**config.mk**
```make
export PLATFORM = ihp-sg13g2
export DESIGN_NAME = uart_rx_fifo
export DESIGN_NICKNAME = d
export VERILOG_FILES = /design/src/rtl/uart_rx_pkg.sv /design/src/rtl/uart_rx_fifo_buf.sv /design/src/rtl/uart_rx_fifo.sv
export SDC_FILE = /design/constraint.sdc
export NUM_CORES = 1
export LEC_CHECK = 0
export BUFFER_PORTS_ARGS = -buffer_cell sg13g2_buf_4
export CAP_MARGIN = 20
export CORE_MARGIN = 30
export CORE_UTILIZATION = 43
export CTS_CLUSTER_SIZE = 7
export DETAILED_ROUTE_END_ITERATION = 8
export SETUP_SLACK_MARGIN = 0.05
export SYNTH_ARGS = -nofsm -noshare
export SYNTH_HDL_FRONTEND = slang
export SYNTH_SLANG_ARGS = --single-unit
```
**constraint.sdc**
```tcl
create_clock -name clk -period 1.4 [get_ports clk]
set_input_delay 0.07 -clock clk [delete_from_list [all_inputs] [get_ports clk]]
set_output_delay 0.07 -clock clk [all_outputs]
set_load 0.01 [all_outputs]
```
**src/rtl/uart_rx_pkg.sv**
```systemverilog
// Shared definitions for the UART receiver: FSM states, oversampling
// constants and the baud divider calculation.
package uart_rx_pkg;

    typedef enum logic [2:0] {
        IDLE    = 3'd0,
        START   = 3'd1,
        DATA    = 3'd2,
        STOP    = 3'd3,
        WAIT_HI = 3'd4
    } rx_state_t;

    localparam int OS_RATE = 16;
    localparam int OS_W    = 4;

    // Oversample ticks at which the line is sampled for the majority vote.
    localparam logic [OS_W-1:0] SAMPLE_A = 4'd7;
    localparam logic [OS_W-1:0] SAMPLE_B = 4'd8;
    localparam logic [OS_W-1:0] SAMPLE_C = 4'd9;
    localparam logic [OS_W-1:0] OS_LAST  = 4'd15;

    // Clock cycles per oversample tick, truncated.
    function automatic int os_div(input int freq_mhz, input int bauds);
        return (freq_mhz * 1000000) / (bauds * OS_RATE);
    endfunction

endpackage

```
**src/rtl/uart_rx_fifo_buf.sv**
```systemverilog
// Small synchronous first-word-fall-through FIFO. A push into a full FIFO
// is dropped unless a pop happens in the same cycle.
module uart_rx_fifo_buf #(
    parameter int DEPTH = 8,
    parameter int WIDTH = 8
) (
    input  logic                   clk,
    input  logic                   reset,
    input  logic                   push,
    input  logic [WIDTH-1:0]       push_data,
    input  logic                   pop,
    output logic [WIDTH-1:0]       pop_data,
    output logic                   full,
    output logic                   empty,
    output logic [$clog2(DEPTH):0] count
);

    localparam int AW = $clog2(DEPTH);
    localparam logic [AW:0] FULL_CNT = (AW+1)'(DEPTH);

    logic [WIDTH-1:0] mem [DEPTH];
    logic [AW-1:0]    rd_ptr;
    logic [AW-1:0]    wr_ptr;
    logic             do_push;
    logic             do_pop;

    assign empty    = (count == '0);
    assign full     = (count == FULL_CNT);
    assign do_pop   = pop && !empty;
    assign do_push  = push && (!full || do_pop);
    assign pop_data = empty ? '0 : mem[rd_ptr];

    // Storage array; written only when a push is accepted.
    always_ff @(posedge clk) begin
        if (do_push) begin
            mem[wr_ptr] <= push_data;
        end
    end

    // Pointers wrap naturally; occupancy is tracked separately so full and empty are unambiguous.
    always_ff @(posedge clk or posedge reset) begin
        if (reset) begin
            rd_ptr <= '0;
            wr_ptr <= '0;
            count  <= '0;
        end else begin
            if (do_push) begin
                wr_ptr <= wr_ptr + 1'b1;
            end
            if (do_pop) begin
                rd_ptr <= rd_ptr + 1'b1;
            end
            case ({do_push, do_pop})
                2'b10:   count <= count + 1'b1;
                2'b01:   count <= count - 1'b1;
                default: count <= count;
            endcase
        end
    end

endmodule

```
**src/rtl/uart_rx_fifo.sv**
```systemverilog
// 8N1 UART receiver with 16x oversampling and 3-sample majority vote,
// feeding a FWFT byte FIFO drained by the CPU. Sticky framing/overrun flags.
module uart_rx_fifo
    import uart_rx_pkg::*;
#(
    parameter int FREQ_MHZ = 48,
    parameter int BAUDS    = 115200,
    parameter int DEPTH    = 8
) (
    input  logic                   clk,
    input  logic                   reset,
    input  logic                   rx,
    input  logic                   rd,
    input  logic                   clr_err,
    output logic [7:0]             rx_data,
    output logic                   valid,
    output logic [$clog2(DEPTH):0] count,
    output logic                   frame_err,
    output logic                   overrun
);

    localparam int OS_DIV = os_div(FREQ_MHZ, BAUDS);
    localparam int DIV_W  = (OS_DIV > 1) ? $clog2(OS_DIV) : 1;
    localparam logic [DIV_W-1:0] DIV_LAST = DIV_W'(OS_DIV - 1);

    generate
        if (OS_DIV < 2) begin : g_div_check
            $error("uart_rx_fifo: clock too slow for 16x oversampling at this baud rate");
        end
        if (DEPTH < 2 || (DEPTH & (DEPTH - 1)) != 0) begin : g_depth_check
            $error("uart_rx_fifo: DEPTH must be a power of two and at least 2");
        end
    endgenerate

    logic [1:0]      sync_q;
    logic            rxs;
    rx_state_t       state;
    logic [DIV_W-1:0] div_cnt;
    logic [OS_W-1:0] os_cnt;
    logic            active;
    logic            tick;
    logic            sample_a;
    logic            sample_b;
    logic            bit_now;
    logic            eval;
    logic [2:0]      bit_cnt;
    logic [7:0]      shreg;
    logic            push;
    logic            frame_evt;
    logic            fifo_full;
    logic            fifo_empty;
    logic            drop;

    assign rxs       = sync_q[1];
    assign active    = (state != IDLE) && (state != WAIT_HI);
    assign tick      = active && (div_cnt == DIV_LAST);
    assign bit_now   = (sample_a & sample_b) | (sample_a & rxs) | (sample_b & rxs);
    assign eval      = tick && (os_cnt == SAMPLE_C);
    assign push      = (state == STOP) && eval && bit_now;
    assign frame_evt = (state == STOP) && eval && !bit_now;
    assign drop      = push && fifo_full && !rd;
    assign valid     = !fifo_empty;

    // Two-flop synchronizer; resets to the idle-high line level.
    always_ff @(posedge clk or posedge reset) begin
        if (reset) begin
            sync_q <= 2'b11;
        end else begin
            sync_q <= {sync_q[0], rx};
        end
    end

    // Oversample tick generator; held at zero while waiting so phase locks to the start edge.
    always_ff @(posedge clk or posedge reset) begin
        if (reset) begin
            div_cnt <= '0;
            os_cnt  <= '0;
        end else if (!active) begin
            div_cnt <= '0;
            os_cnt  <= '0;
        end else if (tick) begin
            div_cnt <= '0;
            os_cnt  <= os_cnt + 1'b1;
        end else begin
            div_cnt <= div_cnt + 1'b1;
        end
    end

    // Frame FSM: start validation, data shift-in, stop check and break wait.
    always_ff @(posedge clk or posedge reset) begin
        if (reset) begin
            state    <= IDLE;
            bit_cnt  <= '0;
            shreg    <= '0;
            sample_a <= 1'b1;
            sample_b <= 1'b1;
        end else begin
            if (tick && os_cnt == SAMPLE_A) begin
                sample_a <= rxs;
            end
            if (tick && os_cnt == SAMPLE_B) begin
                sample_b <= rxs;
            end
            case (state)
                IDLE: begin
                    if (!rxs) begin
                        state <= START;
                    end
                end
                START: begin
                    if (eval && bit_now) begin
                        state <= IDLE;
                    end else if (tick && os_cnt == OS_LAST) begin
                        state   <= DATA;
                        bit_cnt <= '0;
                    end
                end
                DATA: begin
                    if (eval) begin
                        shreg <= {bit_now, shreg[7:1]};
                    end
                    if (tick && os_cnt == OS_LAST) begin
                        bit_cnt <= bit_cnt + 1'b1;
                        if (bit_cnt == 3'd7) begin
                            state <= STOP;
                        end
                    end
                end
                STOP: begin
                    if (eval) begin
                        state <= bit_now ? IDLE : WAIT_HI;
                    end
                end
                WAIT_HI: begin
                    if (rxs) begin
                        state <= IDLE;
                    end
                end
                default: state <= IDLE;
            endcase
        end
    end

    // Sticky error flags; a new error event takes priority over a clear.
    always_ff @(posedge clk or posedge reset) begin
        if (reset) begin
            frame_err <= 1'b0;
            overrun   <= 1'b0;
        end else begin
            if (frame_evt) begin
                frame_err <= 1'b1;
            end else if (clr_err) begin
                frame_err <= 1'b0;
            end
            if (drop) begin
                overrun <= 1'b1;
            end else if (clr_err) begin
                overrun <= 1'b0;
            end
        end
    end

    uart_rx_fifo_buf #(
        .DEPTH (DEPTH),
        .WIDTH (8)
    ) u_buf (
        .clk       (clk),
        .reset     (reset),
        .push      (push),
        .push_data (shreg),
        .pop       (rd),
        .pop_data  (rx_data),
        .full      (fifo_full),
        .empty     (fifo_empty),
        .count     (count)
    );

endmodule

```
==> impl_metrics.toml, run 1 <==
[run_status]
status = "finished, violations left"
violations = "max-fanout violations"

[setup_path]
cp_slowest_cell = "dfrbpq_1"
worstSetupStartpointType = "flip-flop"
cp-startpoint = "os_cnt[2]"
crit_path_cell_trace = "nor2_2, buf_1, nand4_1, buf_2, buf_1, nor4_1, and4_1, a221oi_1"
cp_max_fo = 4
r2r_slack_ns = 0.11
crit_arrival_ns = 1.45
path_class = "reg2reg"
end_kind = "flip-flop"
rr_startpoint = "os_cnt[2]"
crit_buf_inv = 3
critPathMaxStageDelay_ns = 0.21
path_common_cell = "buf_1"
critPathRequiredTime_ns = 1.56
critical-path-top-delay-family = "simple AND/OR/NAND/NOR gates"

[timing]
rsz0062_at_grt = "yes"
fin_crit_ns = 1.29
drv_slew = 0
final-setup-viol-count = 0
slew_headroom_pct = 90.4
clock_skew_ns = 0.00365
worst_slew_pin_slew_ns = 0.242
fin_hold_ws_ns = 0.0677
period_share_pct = 92.1
drv_fanout = 1
finalHoldViolations = 0
fmax_mhz = 775

[global_routing]
antenna_found_initial = 0
gr-total-overflow = 0
grtUsageTotal_pct = 4.79
grt_max_degree = 17
grt_pass1_wl_um = 23900
grt_pass1_vias = 3633

[floorplanning]
die_h_um = 208
ios = 20
initial_utilization_pct = 43.4
coreArea_um2 = 21700
n_tap_cell = 0
die_width_um = 208
die-area_um2 = 43300
rows = 39

[power_and_ir_drop]
p_total_mw = 8.51
ir_drop_uv = 5330
power_density_nw_per_um2 = 758
p_leak_nw = 731
power_switching_mw = 1.60
internal-power_mw = 6.91
p_sw_share_pct = 18.8
combPwrFrac_pct = 17.8
pwr-share-seq_pct = 51.2
clkPwrFrac_pct = 30.9

[clock_tree]
cts_made_buffers = 17
path_clk_slew_ns = 0.03
htreeDepth = 4
clk_latency_ns = 0.29
clk_path_buf_depth = 2
cts_root_buffer = "buf_8"
cts.sinks = 103
tritoncts = "done"

[cells_and_area]
final_cell_mix = "dfrbpq_1, mux2_1, buf_1"
nets = 568
fillers = 1153
n_antenna_cell = 0
layout_commonest_cell = "dfrbpq_1"
area_growth_pct = 19.0
drive_gt1_share_pct = 14.1

[drt]
dr_total_vias = 3464
wire_per_inst_um = 26.8
drc = 0
wl_metal3_um = 6240
totalWireLength_um = 15400
top_layer_used = "Metal4"
detailedRoute.firstPassIterationCount = 4
drtAntennaViolNets = 0
wl_metal4_um = 297
drt_iter0_drc = 137
viasPerCell = 6.02
drt-metal2-wl_um = 8860

[place]
gp_congestion = 0.496
dpl.hpwl_um = 11000
portBuffers = 19

[synthesis]
ys_types = 36
ys_seq_area_share_pct = 53.5
synth.avg_cell_area_um2 = 22.3
syn_inst = 423
synth_area_um2 = 9430
synth_flop_cell = "dfrbpq_1"
synth_warnings = 1
ys_ff_latch = 103

[run]
drv_cap = 0

[hold_path]
hp-start = "rd"
hold_class = "in2reg"
-- state kept, by name, summed over array words and instances (netlist names), 2 cells and up --
signal,flops
u_buf.count,4
os_cnt,4
state,3
u_buf.mem,64
shreg,8
sync_q,2
u_buf.wr_ptr,3
div_cnt,5
u_buf.rd_ptr,3
bit_cnt,3
-- synth_stat cells, types with 5 or more instances --
master / count / area (um^2)
nand4_1: 9 / 98.0
buf_2: 9 / 81.6
nor2_2: 6 / 65.3
nor2b_1: 6 / 54.4
nand2_1: 22 / 160
nand2b_1: 19 / 172
buf_1: 10 / 72.6
dfrbpq_1: 103 / 5050
a21o_1: 5 / 63.5
buf_8: 6 / 142
mux2_1: 78 / 1420
nor2_1: 18 / 131
nor3_1: 10 / 90.7
a21oi_1: 12 / 109
xor2_1: 5 / 72.6
xnor2_1: 7 / 102
o21ai_1: 14 / 127
buf_4: 16 / 232
nand3_1: 11 / 99.8
nor4_1: 6 / 65.3
mux4_1: 16 / 610
inv_1: 12 / 65.3
-- logic make-up after synthesis --
group,count (synthesis),synth area share (%)
buffers and inverters,56,7.33
xor gates and xnor gates,12,1.85
other,1,0.0770
AOI/OAI and AO/OA,36,3.91
muxes,94,21.5
and+or+nand+nor,121,11.8
DFF,103,53.5
-- cell type report --
| type | instances | area, um^2 | area share, % |
|---|---|---|---|
| Tie cell | 64 | 464 | 4.14 |
| Inverter | 13 | 72.6 | 0.647 |
| Sequential cell | 103 | 5060 | 45.1 |
| Timing Repair Buffer | 101 | 1050 | 9.38 |
| Multi-Input combinational cell | 263 | 3740 | 33.3 |
| Clock inverter | 9 | 49.0 | 0.437 |
| Clock buffer | 22 | 786 | 7.00 |
-- final timing paths --
kind | depth (start not counted) | end
min in group asynchronous | 2 | u_buf.rd_ptr[1]
hold reg to reg | 0 | sync_q[1]
setup reg to reg | 8 | u_buf.count[3]
max in group asynchronous | 4 | state[2]
setup / recovery | 8 | u_buf.count[3]
hold / removal | 4 | u_buf.count[3]
-- power by group through the flow --
stage                     registers, mW  logic, mW  clock network [mW]
after floorplan                    4.33       1.27                   0
after global placement             4.39       1.38                   0
after detailed placement           4.40       1.42                   0
after CTS                          4.36       1.43                2.69
after global routing               4.38       1.61                2.78
final                              4.36       1.51                2.63
-- repair_timing --
| action | in CTS | in global routing |
|---|---|---|
| setup endpoints to repair | 32 | 77 |
| resized for setup | 8 | 17 |
| hold endpoints to repair | 3 | 0 |
| hold buffers | 2 | 0 |
| pin swaps | 3 | 11 |
| setup buffers | 0 | 16 |
| gates cloned | 0 | 0 |
-- through the flow --
| stage | cell area, um^2 | util [%] | worst slack, ns | TNS (ns) | cells |
|---|---|---|---|---|---|
| 2_1_floorplan | 9890 | - | 0.0170 | 0 | 486 |
| 3_3_place_gp | 10100 | 46.5 | 0.0104 | 0 | 526 |
| 3_5_place_dp | 10100 | 46.5 | -0.0316 | -0.0330 | 526 |
| 4_1_cts | 11000 | 50.7 | 0.0545 | 0 | 559 |
| 5_1_grt | 11200 | 51.6 | 0.0138 | 0 | 575 |
| 6_report | 11200 | 51.6 | 0.110 | 0 | 575 |
-- per-layer routing --
layer	vias up	GRT usage [%]
Metal5	-	0
Metal4	0	0
Metal3	60	7.22
Metal2	1592	12.5
Metal1	1812	-
-- worst register-to-register path, delay by kind of cell, from the launching register on --
| family | cells | stage delay, ns |
|---|---|---|
| AOI/OAI and AO/OA | 1 | 0.04 |
| and+or+nand+nor | 4 | 0.62 |
| buffers and inverters | 3 | 0.29 |
| DFF | 1 | 0.21 |
Power figures use the tool's default switching activity.
==> run 2, diff against run 1 <==
- MAX_ROUTING_LAYER: not set -> Metal4
==> run 2 against run 1 <==
Register-to-register slack hardly changed; clock skew increased by 0.0017 ns; die area is the same; combinational power about the same; via count decreased by 0.87%; first-iteration DRC count increased by 47%; largest power group unchanged; the flow still finishes with violations (max-fanout violations); count of clock-buffer cells in the layout unchanged; hold slack better by 0.0044 ns.
==> impl_metrics.toml, run 2 (synthesis results as in run 1) <==
[timing]
drv_slew = 0
drv_fanout = 1
period_share_pct = 91.8
rsz0062_at_grt = "yes"
final-setup-viol-count = 0
slew_headroom_pct = 90.7
finalHoldViolations = 0
fin_crit_ns = 1.29
worst_slew_pin_slew_ns = 0.234
tns_ns = 0
clock_skew_ns = 0.00537
fmax_mhz = 778

[floorplanning]
ios = 20
n_tap_cell = 0
die-area_um2 = 43300
coreArea_um2 = 21700
rows = 39
initial_utilization_pct = 43.4
die_width_um = 208
die_h_um = 208

[clock_tree]
clk_latency_ns = 0.30
path_clk_slew_ns = 0.03
tritoncts = "done"
cts_made_buffers = 17
htreeDepth = 4
cts_root_buffer = "buf_8"
clk_path_buf_depth = 2
cts.sinks = 103

[cells_and_area]
final_cell_mix = "dfrbpq_1, mux2_1, buf_1"
multi_input_area_um2 = 3740
area_growth_pct = 19.0
final-seq-area_um2 = 5060
n_antenna_cell = 0
fillers = 1153
largestRegisters = "u_buf.mem x64, shreg x8, div_cnt x5"
layout_commonest_cell = "dfrbpq_1"
regMostFlops = "u_buf.mem"
final_cells = 575
nets = 568
finalInstanceArea_um2 = 11200
drive_gt1_share_pct = 14.1
largest_reg_flops = 64

[drt]
drtAntennaViolNets = 0
detailedRoute.firstPassIterationCount = 4
totalWireLength_um = 15400
drc = 0
dr_total_vias = 3434
drt_iter0_drc = 201
wire_per_inst_um = 26.8
viasPerCell = 5.97

[setup_path]
end_kind = "flip-flop"
cp_slowest_cell = "dfrbpq_1"
path_common_cell = "buf_1"
crit_path_cell_trace = "nor2_2, buf_1, nand4_1, buf_2, buf_1, nor4_1, and4_1, a221oi_1"
ff2ff_path_depth = 8
cp_max_fo = 4
worstSetupStartpointType = "flip-flop"
path_class = "reg2reg"
crit_cells = 8
critical-path-top-delay-family = "simple AND/OR/NAND/NOR gates"
critPathMaxStageDelay_ns = 0.21
crit_arrival_ns = 1.44
crit_buf_inv = 3
critPathRequiredTime_ns = 1.56

[place]
gp_congestion = 0.614
place_area_um2 = 10100
portBuffers = 19
dpl.hpwl_um = 11000
place_inst = 526

[power_and_ir_drop]
power_density_nw_per_um2 = 759
ir_drop_uv = 5360
p_leak_nw = 731

[global_routing]
grtUsageTotal_pct = 6.65
grt_pass1_wl_um = 23900
antenna_found_initial = 0
grt_pass1_vias = 3638
gr-total-overflow = 0
grt_max_degree = 17

[hold_path]
hold_depth = 4
hold_class = "in2reg"

[run_status]
violations = "max-fanout violations"
status = "finished, violations left"

[run]
drv_cap = 0
==> run 2: cell counts in the layout (fill, tap and decap cells not counted) <==
No cell type changed its count.
==> run 2: layer usage <==
metal,vias up,global-route usage (%),wire (um)
Metal3,51,7.21,6210
Metal1,1813,-,-
Metal2,1570,12.6,8970
Metal4,0,0,209
Metal5,-,-,0
==> run 2: worst paths after layout <==
check | slack (ns) | end | startpoint
max | 0.11 | u_buf.count[3] | os_cnt[2]
max in group asynchronous | 0.89 | state[2] | reset
min reg2reg | 0.19 | sync_q[1] | sync_q[0]
max reg2reg | 0.11 | u_buf.count[3] | os_cnt[2]
min | 0.07 | u_buf.count[3] | rd
min in group asynchronous | 0.11 | u_buf.rd_ptr[1] | reset
==> run 2: per-stage QoR <==
step	total power, mW	hold slack [ns]	worst slack [ns]	util (%)
after global placement	5.77	0.186	0.0104	46.5
final	8.52	0.0721	0.114	51.6
after global routing	8.78	0.0791	0.0132	51.6
after floorplan	5.60	0.121	0.0170	-
after CTS	8.48	0.0611	0.0545	50.7
after detailed placement	5.81	0.188	-0.0316	46.5
==> run 2: area by class of cell <==
| type | instances | share of cell area [%] |
|---|---|---|
| clock buffer | 22 | 7.00 |
| clock inverter | 9 | 0.437 |
| inverter | 13 | 0.647 |
| multi-input combinational | 263 | 33.3 |
| sequential | 103 | 45.1 |
| tie | 64 | 4.14 |
| timing repair buffer | 101 | 9.38 |
==> run 2: power by group <==
part / switching, mW / total (mW) / internal (mW)
Sequential: 0.120 / 4.36 / 4.24
Combinational: 0.612 / 1.51 / 0.901
Clock: 0.873 / 2.64 / 1.77
Total: 1.61 / 8.52 / 6.91
==> run 2: tightest hold or removal path: stages <==
cell and delay, ns:
buf_4 0.08, nor4_2 0.04, nand3_1 0.05, a221oi_1 0.08
==> run 2: what timing repair did <==
action | in CTS | in global routing
setup endpoints to repair | 32 | 78
hold buffers | 2 | 0
hold endpoints to repair | 3 | 0
pin swaps | 3 | 11
setup buffers | 0 | 16
resized for setup | 8 | 17
==> run 3, diff against run 2 <==
- PLACE_DENSITY: not set -> 0.68
==> run 3 against run 2 <==
The flow still finishes with violations (max-fanout violations); die area unchanged; sequential power about the same; first-iteration DRC count is 17% lower; register-to-register slack barely moved; via count shrank 1.5%; wire length is 3.4% lower; total power shrank 0.44%; worst setup slack got worse by 0.0043 ns; combinational power down 3%; highest routed layer unchanged.
==> impl_metrics.toml, run 3 (synthesis results as in run 1) <==
[timing]
rsz0062_at_grt = "yes"
fin_crit_ns = 1.29
clock_skew_ns = 0.00380
drv_slew = 0
final-setup-viol-count = 0
slew_headroom_pct = 89.2
fin_hold_ws_ns = 0.0708
tns_ns = 0
worst_slew_pin_slew_ns = 0.270
finalHoldViolations = 0
period_share_pct = 92.2
fmax_mhz = 775
drv_fanout = 1

[power_and_ir_drop]
power_switching_mw = 1.58
pwr-share-seq_pct = 51.4
p_sw_share_pct = 18.7
combPwrFrac_pct = 17.3
power_density_nw_per_um2 = 761
p_total_mw = 8.48
p_leak_nw = 736
clkPwrFrac_pct = 31.2
ir_drop_uv = 6000
internal-power_mw = 6.90

[drt]
drc = 0
drtAntennaViolNets = 0
totalWireLength_um = 14900
dr_total_vias = 3384
drt_iter0_drc = 166
detailedRoute.firstPassIterationCount = 4
viasPerCell = 5.99
wire_per_inst_um = 26.3

[run_status]
status = "finished, violations left"
violations = "max-fanout violations"

[setup_path]
critPathRequiredTime_ns = 1.58
crit_arrival_ns = 1.47
cp_slowest_cell = "dfrbpq_1"
crit_path_cell_trace = "buf_2, nand3_1, nor4_2, mux2_1, nor4_1, a21o_1"
critPathMaxStageDelay_ns = 0.24
path_class = "reg2reg"
end_kind = "flip-flop"
cp_max_fo = 7
worstSetupStartpointType = "flip-flop"

[floorplanning]
coreArea_um2 = 21700
die-area_um2 = 43300
die_width_um = 208
rows = 39
ios = 20
n_tap_cell = 0
initial_utilization_pct = 43.4
die_h_um = 208

[cells_and_area]
fin_util_pct = 51.3
area_growth_pct = 18.3
regMostFlops = "u_buf.mem"
n_antenna_cell = 0
largestRegisters = "u_buf.mem x64, shreg x8, div_cnt x5"
final_cells = 565
final_cell_mix = "dfrbpq_1, mux2_1, tiehi"
layout_commonest_cell = "dfrbpq_1"
fillers = 1170
largest_reg_flops = 64
drive_gt1_share_pct = 14.5
nets = 557

[clock_tree]
clk_latency_ns = 0.30
cts_root_buffer = "buf_8"
cts_made_buffers = 17
tritoncts = "done"
path_clk_slew_ns = 0.03
htreeDepth = 4
clk_path_buf_depth = 2
cts.sinks = 103

[global_routing]
grt_pass1_vias = 3585
gr-total-overflow = 0
grt_max_degree = 17
antenna_found_initial = 0
grtUsageTotal_pct = 6.59
grt_pass1_wl_um = 23600

[hold_path]
hold_class = "in2reg"

[place]
dpl.hpwl_um = 10800
gp_congestion = 0.625
place_inst = 518
portBuffers = 19

[run]
drv_cap = 0
[run 3: changes by cell type in the layout (fill, tap and decap cells not counted), sizes merged]
| cell | change |
|---|---|
| buf | -10 |
[run 3: path summary, 6_finish.rpt]
path / startpoint / end / slack [ns] / cells past startpoint
setup / recovery: os_cnt[3] / state[0] / 0.11 / 6
max in group asynchronous: reset / state[2] / 0.93 / 3
setup reg to reg: os_cnt[3] / state[0] / 0.11 / 6
min in group asynchronous: reset / u_buf.wr_ptr[2] / 0.16 / 2
hold reg to reg: sync_q[0] / sync_q[1] / 0.19 / 0
hold / removal: rd / u_buf.count[3] / 0.07 / 4
[run 3: timing repair]
action / CTS / global route
hold endpoints to repair: 2 / 0
gates resized for setup: 5 / 20
endpoints found under the setup margin: 58 / 80
hold buffers: 2 / 0
setup buffers: 1 / 12
pin swaps: 1 / 11
[run 3: power groups by stage]
stage	Clock, mW	Sequential [mW]	Combinational, mW
5_1_grt	2.81	4.37	1.57
3_3_place_gp	0	4.40	1.35
3_5_place_dp	0	4.41	1.38
2_1_floorplan	0	4.33	1.27
4_1_cts	2.70	4.37	1.39
6_report	2.65	4.36	1.47
[run 3: routing by layer]
metal   routed length [um]  share of wire [%]  global-route usage, %
Metal2                8280                 56                   11.8
Metal3                6430                 43                   7.65
Metal4                 146               0.98                      0
Metal5                   0                  0                      -
[run 3: layout make-up]
cell class,count,area [um^2],area share [%]
flip-flops and latches,103,5060,45.4
multi-input cells,263,3740,33.5
repair buffers,90,973,8.72
clock buffers,23,793,7.11
tie cells,64,464,4.17
inverters,13,72.6,0.651
clock inverters,9,49.0,0.439
[run 3: worst max-delay path, delay by kind of cell, from the launching register on]
family / cells / cell delay (ns)
AO/OA/AOI/OAI: 1 / 0.12
buffers and inverters: 1 / 0.14
flip-flops: 1 / 0.24
multiplexers: 1 / 0.21
AND/OR/NAND/NOR: 3 / 0.47
[run 3: through the flow]
stage               instance area, um^2  setup slack (ns)
floorplan                          9890            0.0170
global placement                  10000          -0.00674
detailed placement                10000           -0.0382
CTS                               11000            0.0428
global route                      11100            0.0289
finish                            11100             0.110
